`src/rtl/mem_bus_arbiter.sv`:
```
// Two-master round-robin arbiter for the shared data-memory bus (cyc/stb/we/ack).
// Latency: grant 1 cycle after cyc is sampled; the granted bus path is combinational, and a handoff has no dead cycle.
// Backpressure: the owner holds the bus while its cyc is high. The other master waits.
// The stuck-slave watchdog and ABORT state are built only when MEM_ARB_TIMEOUT_EN is defined.
`timescale 1ns/1ps
module mem_bus_arbiter #(
    parameter int ADDR_W    = 8,
    parameter int DATA_W    = 8,
    parameter int TO_CYCLES = 16
) (
    input  logic              clk,
    input  logic              rst,
    input  logic              m0_cyc_i,
    input  logic              m0_stb_i,
    input  logic              m0_we_i,
    input  logic [ADDR_W-1:0] m0_adr_i,
    input  logic [DATA_W-1:0] m0_dat_i,
    output logic [DATA_W-1:0] m0_dat_o,
    output logic              m0_ack_o,
    output logic              m0_err_o,
    input  logic              m1_cyc_i,
    input  logic              m1_stb_i,
    input  logic              m1_we_i,
    input  logic [ADDR_W-1:0] m1_adr_i,
    input  logic [DATA_W-1:0] m1_dat_i,
    output logic [DATA_W-1:0] m1_dat_o,
    output logic              m1_ack_o,
    output logic              m1_err_o,
    output logic              s_cyc_o,
    output logic              s_stb_o,
    output logic              s_we_o,
    output logic [ADDR_W-1:0] s_adr_o,
    output logic [DATA_W-1:0] s_dat_o,
    input  logic [DATA_W-1:0] s_dat_i,
    input  logic              s_ack_i,
    output logic [1:0]        gnt_o
);

`ifdef MEM_ARB_TIMEOUT_EN
    typedef enum logic [1:0] {IDLE, OWN0, OWN1, ABORT} state_t;
`else
    typedef enum logic [1:0] {IDLE, OWN0, OWN1} state_t;
`endif

    state_t state, state_nxt;
    logic   last_owner, last_owner_nxt;   // 0 = M0, 1 = M1

    // On a tie, the master that did not own the bus last wins.
    function automatic state_t pick(input logic c0, input logic c1, input logic last);
        if (c0 && c1)
            return last ? OWN0 : OWN1;
        else if (c0)
            return OWN0;
        else if (c1)
            return OWN1;
        else
            return IDLE;
    endfunction

`ifdef MEM_ARB_TIMEOUT_EN
    localparam int CW = $clog2(TO_CYCLES + 1);
    logic [CW-1:0] wd_cnt;
    logic          wd_wait;
    logic          to_hit;

    assign wd_wait = ((state == OWN0) || (state == OWN1)) && s_stb_o && !s_ack_i;
    // Abort on the edge that closes the TO_CYCLES-th unanswered strobe cycle.
    assign to_hit  = wd_wait && (wd_cnt == CW'(TO_CYCLES - 1));

    always_ff @(posedge clk or negedge rst) begin
        if (!rst)
            wd_cnt <= '0;
        else if ((state_nxt != state) || s_ack_i)
            wd_cnt <= '0;
        else if (wd_wait)
            wd_cnt <= wd_cnt + CW'(1);
    end
`endif

    always_ff @(posedge clk or negedge rst) begin
        if (!rst) begin
            state      <= IDLE;
            last_owner <= 1'b1;
        end else begin
            state      <= state_nxt;
            last_owner <= last_owner_nxt;
        end
    end

    always_comb begin
        state_nxt      = state;
        last_owner_nxt = last_owner;
        case (state)
            IDLE: state_nxt = pick(m0_cyc_i, m1_cyc_i, last_owner);
            OWN0: begin
                if (!m0_cyc_i) begin
                    last_owner_nxt = 1'b0;
                    state_nxt      = m1_cyc_i ? OWN1 : IDLE;
                end
`ifdef MEM_ARB_TIMEOUT_EN
                else if (to_hit) begin
                    last_owner_nxt = 1'b0;
                    state_nxt      = ABORT;
                end
`endif
            end
            OWN1: begin
                if (!m1_cyc_i) begin
                    last_owner_nxt = 1'b1;
                    state_nxt      = m0_cyc_i ? OWN0 : IDLE;
                end
`ifdef MEM_ARB_TIMEOUT_EN
                else if (to_hit) begin
                    last_owner_nxt = 1'b1;
                    state_nxt      = ABORT;
                end
`endif
            end
`ifdef MEM_ARB_TIMEOUT_EN
            ABORT: state_nxt = pick(m0_cyc_i, m1_cyc_i, last_owner);
`endif
            default: state_nxt = IDLE;
        endcase
    end

    // Routing follows the current state, so an ack coinciding with a cyc drop still reaches the owner.
    always_comb begin
        s_cyc_o  = 1'b0;
        s_stb_o  = 1'b0;
        s_we_o   = 1'b0;
        s_adr_o  = '0;
        s_dat_o  = '0;
        m0_dat_o = '0;
        m0_ack_o = 1'b0;
        m1_dat_o = '0;
        m1_ack_o = 1'b0;
        gnt_o    = 2'b00;
        case (state)
            OWN0: begin
                s_cyc_o  = m0_cyc_i;
                s_stb_o  = m0_stb_i & m0_cyc_i;
                s_we_o   = m0_we_i;
                s_adr_o  = m0_adr_i;
                s_dat_o  = m0_dat_i;
                m0_dat_o = s_dat_i;
                m0_ack_o = s_ack_i;
                gnt_o    = 2'b01;
            end
            OWN1: begin
                s_cyc_o  = m1_cyc_i;
                s_stb_o  = m1_stb_i & m1_cyc_i;
                s_we_o   = m1_we_i;
                s_adr_o  = m1_adr_i;
                s_dat_o  = m1_dat_i;
                m1_dat_o = s_dat_i;
                m1_ack_o = s_ack_i;
                gnt_o    = 2'b10;
            end
            default: ;
        endcase
    end

`ifdef MEM_ARB_TIMEOUT_EN
    assign m0_err_o = (state == ABORT) && !last_owner;
    assign m1_err_o = (state == ABORT) &&  last_owner;
`else
    assign m0_err_o = 1'b0;
    assign m1_err_o = 1'b0;
`endif

endmodule

```
`config.mk`:
```
export PLATFORM = ihp-sg13g2
export DESIGN_NAME = mem_bus_arbiter
export DESIGN_NICKNAME = d
export VERILOG_FILES = /design/src/rtl/mem_bus_arbiter.sv
export SDC_FILE = /design/constraint.sdc
export NUM_CORES = 1
export LEC_CHECK = 0
export BUFFER_PORTS_ARGS = -buffer_cell sg13g2_buf_4
export CORE_AREA = 18 18 81 84
export CTS_BUF_LIST = sg13g2_buf_8
export DETAILED_ROUTE_END_ITERATION = 16
export DIE_AREA = 0 0 99 102
export GPL_TIMING_DRIVEN = 0
export SYNTH_ARGS = -nofsm -noshare
export SYNTH_HDL_FRONTEND = slang
export SYNTH_SLANG_ARGS = --single-unit
```
`constraint.sdc`:
```
create_clock -name clk -period 0.85 [get_ports clk]
set_clock_uncertainty 0.2 [all_clocks]
set_input_delay 0.17 -clock clk [delete_from_list [all_inputs] [get_ports clk]]
set_output_delay 0.17 -clock clk [all_outputs]
set_load 0.02 [all_outputs]
```
==> insert_results.sql, run 1 <==
INSERT INTO impl_metrics (metric_group, metric, value, unit) VALUES
('outcome', 'status', 'finished, violations left', ''),
('outcome', 'failed_checks', 'negative setup slack', ''),
('placed_design', 'routabilityCongestion', '0.626', ''),
('finish', 'syn_to_final_growth', '240', '%'),
('timing', 'slew_viol_final', '0', ''),
('clocking', 'holdBufCountCts', '0', ''),
('critical_path', 'critPathLaunchType', 'flip-flop', ''),
('synthesis', 'number_of_storage_elements_in_the_synthesis_netlist', '3', ''),
('synthesis', 'biggest_area_contributors_in_the_synthesized_netlist', 'sg13g2_a22oi_1 (23%), sg13g2_and2_1 (18%), sg13g2_dfrbpq_1 (16%), sg13g2_inv_1 (13%), sg13g2_buf_8 (10%)', ''),
('clocking', 'worstSkewPairLatency', '120', 'ps'),
('global_routing', 'grt_antenna_before_repair', '0', ''),
('synthesis', 'muxShareOfSynthArea', '0', '%'),
('synthesis', 'post_synth_num_cell_types', '17', ''),
('timing', 'clock.fmax', '0.787', 'GHz'),
('drt', 'routed_wirelength', '5370', 'um'),
('global_routing', 'grt_total_ovfl', '0', ''),
('drt', 'initialDrtViolationCount', '57', ''),
('global_routing', 'global_route.usage.total', '7.46', '%'),
('min_path', 'min-delay-path-class', 'in -> reg', ''),
('synthesis', 'simple_gate_fraction_of_synth_area', '29.3', '%'),
('finish', 'fillerInstances', '166', ''),
('pwr', 'power.leakage', '117', 'nW'),
('timing', 'setup_slack', '-420', 'ps'),
('finish', 'n_antenna_cell', '0', ''),
('drt', 'drt.antenna.violating_nets', '0', ''),
('clocking', 'cts_made_buffers', '3', ''),
('drt', 'drt_pre_antenna_iters', '4', ''),
('global_routing', 'via_count_of_the_first_global_routing_pass', '999', ''),
('floorplanning', 'floorplan.die_area', '10100', 'um2'),
('synthesis', 'synth_compound_area_share', '25.9', '%'),
('pwr', 'power.ir.vdd_worst', '7.77', 'mV'),
('floorplanning', 'die_y', '102', 'um'),
('critical_path', 'crit_path_max_fanout', '8', ''),
('critical_path', 'r2r_end', 'state[1]', ''),
('critical_path', 'r2r_setup_slack', '30', 'ps'),
('clocking', 'root_buffer', 'sg13g2_buf_8', ''),
('timing', 'fin_crit', '1270', 'ps'),
('timing', 'drv_fanout', '0', ''),
('drt', 'via_to_cell_ratio', '4.64', ''),
('timing', 'fin_hold_ws', '20.6', 'ps'),
('critical_path', 'worst-endpoint-required', '480', 'ps'),
('min_path', 'min_delay_worst_endpoint', 'state[0]', ''),
('drt', 'remaining_drc_errors', '0', ''),
('job', 'cap_viol_max_count', '0', ''),
('synthesis', 'syn_inst', '85', ''),
('critical_path', 'end_kind', 'output pin', ''),
('floorplanning', 'dieWidth', '99', 'um'),
('clocking', 'cts_max_path_buffers', '2', ''),
('critical_path', 'crit_arrival', '900', 'ps'),
('timing', 'rsz0062_at_grt', 'yes', ''),
('floorplanning', 'floorplan.core_area', '4010', 'um2'),
('placed_design', 'place.detailed.hpwl', '4400', 'um'),
('synthesis', 'synth_comb_area_leader', 'simple AND/OR/NAND/NOR gates', ''),
('synthesis', 'synth-xor-area-share', '0', '%'),
('floorplanning', 'starting_density_of_the_core', '22.4', '%'),
('timing', 'final-setup-viol-count', '39', ''),
('synthesis', 'syn-cell-area', '900', 'um2'),
('min_path', 'timing.hold.worst_path_depth', '2', ''),
('pwr', 'cellPowerDensity', '812', 'nW/um2'),
('timing', 'post-route-period-util', '149', '%'),
('min_path', 'hp-start', 'm0_cyc_i', ''),
('timing', 'max_slew.worst_pin.slew', '117', 'ps'),
('global_routing', 'grt_start_max_net_pins', '9', ''),
('floorplanning', 'core.rowCount', '17', ''),
('clocking', 'clock-sinks', '3', ''),
('timing', 'setup_total_negative_slack', '-15110', 'ps'),
('finish', 'nNetsFinal', '245', ''),
('drt', 'dr_total_vias', '905', ''),
('drt', 'routed_wire_length_per_instance', '27.5', 'um'),
('clocking', 'clkSlewWorstSetupHoldPaths', '20', 'ps'),
('critical_path', 'setup.worst_path.class', 'reg -> out', '');
per-layer routing:
metal / up-vias / global-route usage [%] / wire length [um]
Metal5: - / 0 / 0
Metal4: 0 / 0 / 25
Metal2: 405 / 17.1 / 2570
Metal1: 493 / - / -
Metal3: 7 / 13.1 / 2770
worst max-delay path by stage:
stage               slack, ps  depth (start not counted)          end  startpoint
global placement         -240                          5  m1_dat_o[3]    state[1]
floorplan                -140                          4     m1_ack_o    state[1]
detailed placement       -690                          7  m1_dat_o[4]    state[1]
finish                   -420                          7  m0_dat_o[0]    state[0]
CTS                      -420                          7  m1_dat_o[4]    state[1]
global route             -480                          6   s_adr_o[1]    state[1]
final cells by class:
type                    instances  area [um2]  share of cell area [%]
clock inverters                 1        5.44                   0.178
multi-input cells              51         533                    17.4
clock buffers                   3        70.8                    2.31
flip-flops and latches          3         151                    4.93
plain buffers                   7         161                    5.28
tie cells                       2        14.5                   0.475
inverters                      21         129                    4.21
repair buffers                107        1990                    65.2
per-stage QoR:
stage	cell area [um2]	std cells	util, %
4_1_cts	2920	192	72.9
6_report	3060	195	76.2
3_3_place_gp	2280	173	56.9
3_5_place_dp	2330	179	58.0
5_1_grt	3060	195	76.2
2_1_floorplan	1020	86	-
power by group:
| group | internal [mW] | switching [mW] |
|---|---|---|
| clock network | 0.261 | 0.0675 |
| registers | 0.252 | 0.0236 |
| logic | 1.20 | 0.677 |
worst max-delay path, stage by stage (launching register included):
cell	delay [ps]
sg13g2_dfrbpq_2	190
sg13g2_nor2b_2	120
sg13g2_buf_8	90
sg13g2_buf_16	70
sg13g2_buf_16	60
sg13g2_buf_16	60
sg13g2_and2_2	110
sg13g2_buf_8	80
registers in the layout, summed over array words and instances, names as in the netlist:
name	count
last_owner	1
state	2
Yosys cell counts:
cell type        count
sg13g2_inv_1        21
sg13g2_a22oi_1      19
sg13g2_and2_1       18
sg13g2_buf_8         4
sg13g2_buf_1         3
sg13g2_dfrbpq_1      3
sg13g2_buf_2         2
sg13g2_nand2_1       2
sg13g2_nand3_1       2
sg13g2_nor2_1        2
sg13g2_nor2b_2       2
sg13g2_o21ai_1       2
sg13g2_a21oi_1       1
sg13g2_nand2b_1      1
sg13g2_nor2b_1       1
sg13g2_or2_1         1
sg13g2_tielo         1
layout by cell type (no fill, tap or decap):
master	netlist	layout
sg13g2_tielo	1	2
sg13g2_a22oi_1	19	19
sg13g2_buf_8	4	40
sg13g2_o21ai_1	2	2
sg13g2_buf_4	0	56
sg13g2_inv_2	0	8
sg13g2_nand2b_1	1	1
sg13g2_nor2b_1	1	1
sg13g2_buf_1	3	7
sg13g2_nand3_1	2	2
sg13g2_nand2_1	2	1
sg13g2_nor2_1	2	2
sg13g2_nor2b_2	2	2
sg13g2_buf_16	0	8
sg13g2_inv_1	21	14
sg13g2_a21oi_1	1	1
sg13g2_buf_2	2	6
sg13g2_dfrbpq_2	0	2
sg13g2_and2_2	0	18
sg13g2_or2_1	1	1
sg13g2_dfrbpq_1	3	1
sg13g2_nand2_2	0	1
timing repair:
action,CTS,global route
pin swaps,8,5
endpoints found under the hold margin,0,0
resized for setup,54,12
endpoints found under the setup margin,39,42
setup buffers,11,4
kinds of logic (layout without fill, tap and decap cells):
group                  Yosys count  after routing
AO/OA/AOI/OAI                   22             22
buffers and inverters           30            139
flip-flops                       3              3
other                            1              2
AND/OR/NAND/NOR                 29             29
No activity file was read; power rests on OpenSTA's default activity.
==> run 2, diff against run 1 <==
--- a/config.mk
+++ b/config.mk
@@ -5,7 +5,7 @@
 export SDC_FILE = /design/constraint.sdc
 export NUM_CORES = 1
 export LEC_CHECK = 0
-export BUFFER_PORTS_ARGS = -buffer_cell sg13g2_buf_4
+export BUFFER_PORTS_ARGS = -buffer_cell sg13g2_buf_2
 export CORE_AREA = 18 18 81 84
 export CTS_BUF_LIST = sg13g2_buf_8
 export DETAILED_ROUTE_END_ITERATION = 16
==> insert_results.sql, run 2 (synthesis results as in run 1) <==
INSERT INTO impl_metrics (metric_group, metric, value, unit) VALUES
('drt', 'drt_pre_antenna_iters', '4', ''),
('drt', 'via_to_cell_ratio', '4.73', ''),
('clocking', 'cts_max_path_buffers', '2', ''),
('finish', 'syn_to_final_growth', '206', '%'),
('placed_design', 'pre_cts_ws', '-654', 'ps'),
('global_routing', 'grt_total_ovfl', '0', ''),
('critical_path', 'r2r_end', 'state[0]', ''),
('floorplanning', 'design.portCount', '90', ''),
('finish', 'registers.top_by_ff_count', 'state', ''),
('finish', 'mostFrequentLayoutCells', 'sg13g2_buf_2 (57), sg13g2_buf_8 (41), sg13g2_a22oi_1 (19), sg13g2_and2_2 (18), sg13g2_inv_1 (14)', ''),
('critical_path', 'setup.worst_path.class', 'reg -> out', ''),
('finish', 'post-route-cell-area', '2750', 'um2'),
('finish', 'biggest_registers_after_layout', 'state x2, last_owner x1', ''),
('critical_path', 'crit_arrival', '910', 'ps'),
('timing', 'slew_viol_final', '0', ''),
('finish', 'post_route_cells_drive_above_1_share', '70.6', '%'),
('timing', 'fin_crit', '1280', 'ps'),
('floorplanning', 'starting_density_of_the_core', '22.4', '%'),
('floorplanning', 'dieWidth', '99', 'um'),
('timing', 'post-route-period-util', '150', '%'),
('critical_path', 'slowest_stage', 'sg13g2_dfrbpq_2', ''),
('critical_path', 'end_kind', 'output pin', ''),
('floorplanning', 'floorplan.die_area', '10100', 'um2'),
('timing', 'drv_fanout', '0', ''),
('timing', 'rsz0062_at_grt', 'yes', ''),
('global_routing', 'grt_antenna_before_repair', '0', ''),
('global_routing', 'grt_start_max_net_pins', '9', ''),
('global_routing', 'wire_length_of_the_first_global_routing_pass', '7560', 'um'),
('drt', 'routed_wire_length_per_instance', '27.1', 'um'),
('timing', 'final-setup-viol-count', '39', ''),
('clocking', 'cts_made_buffers', '3', ''),
('timing', 'clock.fmax', '0.782', 'GHz'),
('critical_path', 'timing.rr.start', 'state[0]', ''),
('timing', 'setup_total_negative_slack', '-15380', 'ps'),
('job', 'cap_viol_max_count', '0', ''),
('critical_path', 'worst-endpoint-required', '480', 'ps'),
('clocking', 'htree_num_levels', '1', ''),
('min_path', 'min-delay-path-class', 'in -> async', ''),
('finish', 'n_antenna_cell', '0', ''),
('global_routing', 'global_route.usage.total', '7.05', '%'),
('placed_design', 'post_dp_cell_area', '1850', 'um2'),
('critical_path', 'timing.critical_path.slowest_cell_delay', '190', 'ps'),
('clocking', 'cts_tree', 'done', ''),
('drt', 'initialDrtViolationCount', '47', ''),
('timing', 'report.final.hold_viol_count', '0', ''),
('floorplanning', 'floorplan.core_area', '4010', 'um2'),
('finish', 'largest_register_ff_count', '2', ''),
('finish', 'nNetsFinal', '244', ''),
('finish', 'layout_commonest_cell', 'sg13g2_buf_2', ''),
('critical_path', 'rr_worst_depth', '4', ''),
('clocking', 'clock-sinks', '3', ''),
('critical_path', 'critPathLaunchType', 'flip-flop', ''),
('floorplanning', 'tap-cell-count', '0', ''),
('drt', 'dr_total_vias', '918', ''),
('placed_design', 'place.detailed.hpwl', '4090', 'um'),
('critical_path', 'cp_cell_sequence', 'nor2b_2 > buf_8 > buf_16 > buf_16 > buf_16 > and2_2 > buf_8', ''),
('clocking', 'root_buffer', 'sg13g2_buf_8', ''),
('pwr', 'report.power.total', '2.40', 'mW'),
('pwr', 'cellPowerDensity', '872', 'nW/um2'),
('timing', 'max_slew.worst_pin.slew', '104', 'ps'),
('placed_design', 'io_buffer_count', '87', ''),
('placed_design', 'routabilityCongestion', '0.639', ''),
('floorplanning', 'die_y', '102', 'um'),
('critical_path', 'crit_path_max_fanout', '8', ''),
('drt', 'remaining_drc_errors', '0', ''),
('clocking', 'worstSkewPairLatency', '120', 'ps'),
('timing', 'setup_slack', '-428', 'ps'),
('drt', 'drt.antenna.violating_nets', '0', ''),
('outcome', 'failed_checks', 'negative setup slack', ''),
('clocking', 'clkSlewWorstSetupHoldPaths', '20', 'ps'),
('finish', 'fillerInstances', '196', ''),
('pwr', 'power.leakage', '126', 'nW'),
('drt', 'routed_wirelength', '5260', 'um'),
('critical_path', 'crit_path_frequent_cell', 'sg13g2_buf_16', ''),
('timing', 'slew_headroom', '95.9', '%'),
('pwr', 'power.ir.vdd_worst', '9.18', 'mV'),
('critical_path', 'r2r_setup_slack', '40', 'ps'),
('timing', 'fin_hold_ws', '35.3', 'ps'),
('outcome', 'status', 'finished, violations left', ''),
('global_routing', 'via_count_of_the_first_global_routing_pass', '962', ''),
('floorplanning', 'core.rowCount', '17', '');
run 2: changes by cell type in the layout (fill, tap and decap cells not counted):
cell,change
sg13g2_buf_2,+51
sg13g2_buf_1,+3
sg13g2_buf_8,+1
sg13g2_buf_4,-56
run 2: power by group:
group	total, mW	internal (mW)	switching, mW
Clock	0.324	0.261	0.0626
Combinational	1.80	1.12	0.676
Sequential	0.276	0.252	0.0241
run 2: cell type report:
cell class,instances,area (um2),share of cell area [%]
tie,2,14.5,0.527
clock inverter,1,5.44,0.198
inverter,21,129,4.68
sequential,3,151,5.47
clock buffer,3,70.8,2.57
multi-input combinational,51,533,19.4
buffer,7,160,5.80
timing repair buffer,106,1690,61.4
run 2: critical path: cells and delay by family, from the launching register on:
kind | cells | cell delay, ps
DFF | 1 | 190
buffers and inverters | 5 | 360
and+or+nand+nor | 2 | 240
run 2: stage by stage:
| step | cells | utilization (%) |
|---|---|---|
| after global routing | 194 | 68.6 |
| after CTS | 193 | 65.3 |
| final | 194 | 68.6 |
| after detailed placement | 179 | 46.2 |
| after floorplan | 86 | - |
| after global placement | 173 | 45.1 |
run 2: worst max path at each step:
stage,slack [ps],cells after the start,end,from
after floorplan,-140,4,m1_ack_o,state[1]
after global placement,-240,5,m1_dat_o[2],state[1]
after detailed placement,-650,7,m1_dat_o[7],state[1]
after CTS,-410,7,m0_dat_o[5],state[0]
after global routing,-490,7,s_adr_o[1],state[1]
final,-430,7,m1_dat_o[6],state[1]
run 2: what timing repair did:
action / in CTS / in global routing
setup buffers: 12 / 2
endpoints found under the setup margin: 39 / 40
pin swaps: 7 / 9
gates resized for setup: 55 / 12
hold buffers: 0 / 0
cloned: 0 / 0
run 2: layer usage:
| layer | vias up | wire length, um | GRT usage (%) |
|---|---|---|---|
| Metal1 | 493 | - | - |
| Metal2 | 413 | 2620 | 17.0 |
| Metal3 | 12 | 2600 | 11.7 |
| Metal4 | 0 | 33 | 0 |
| Metal5 | - | 0 | 0 |
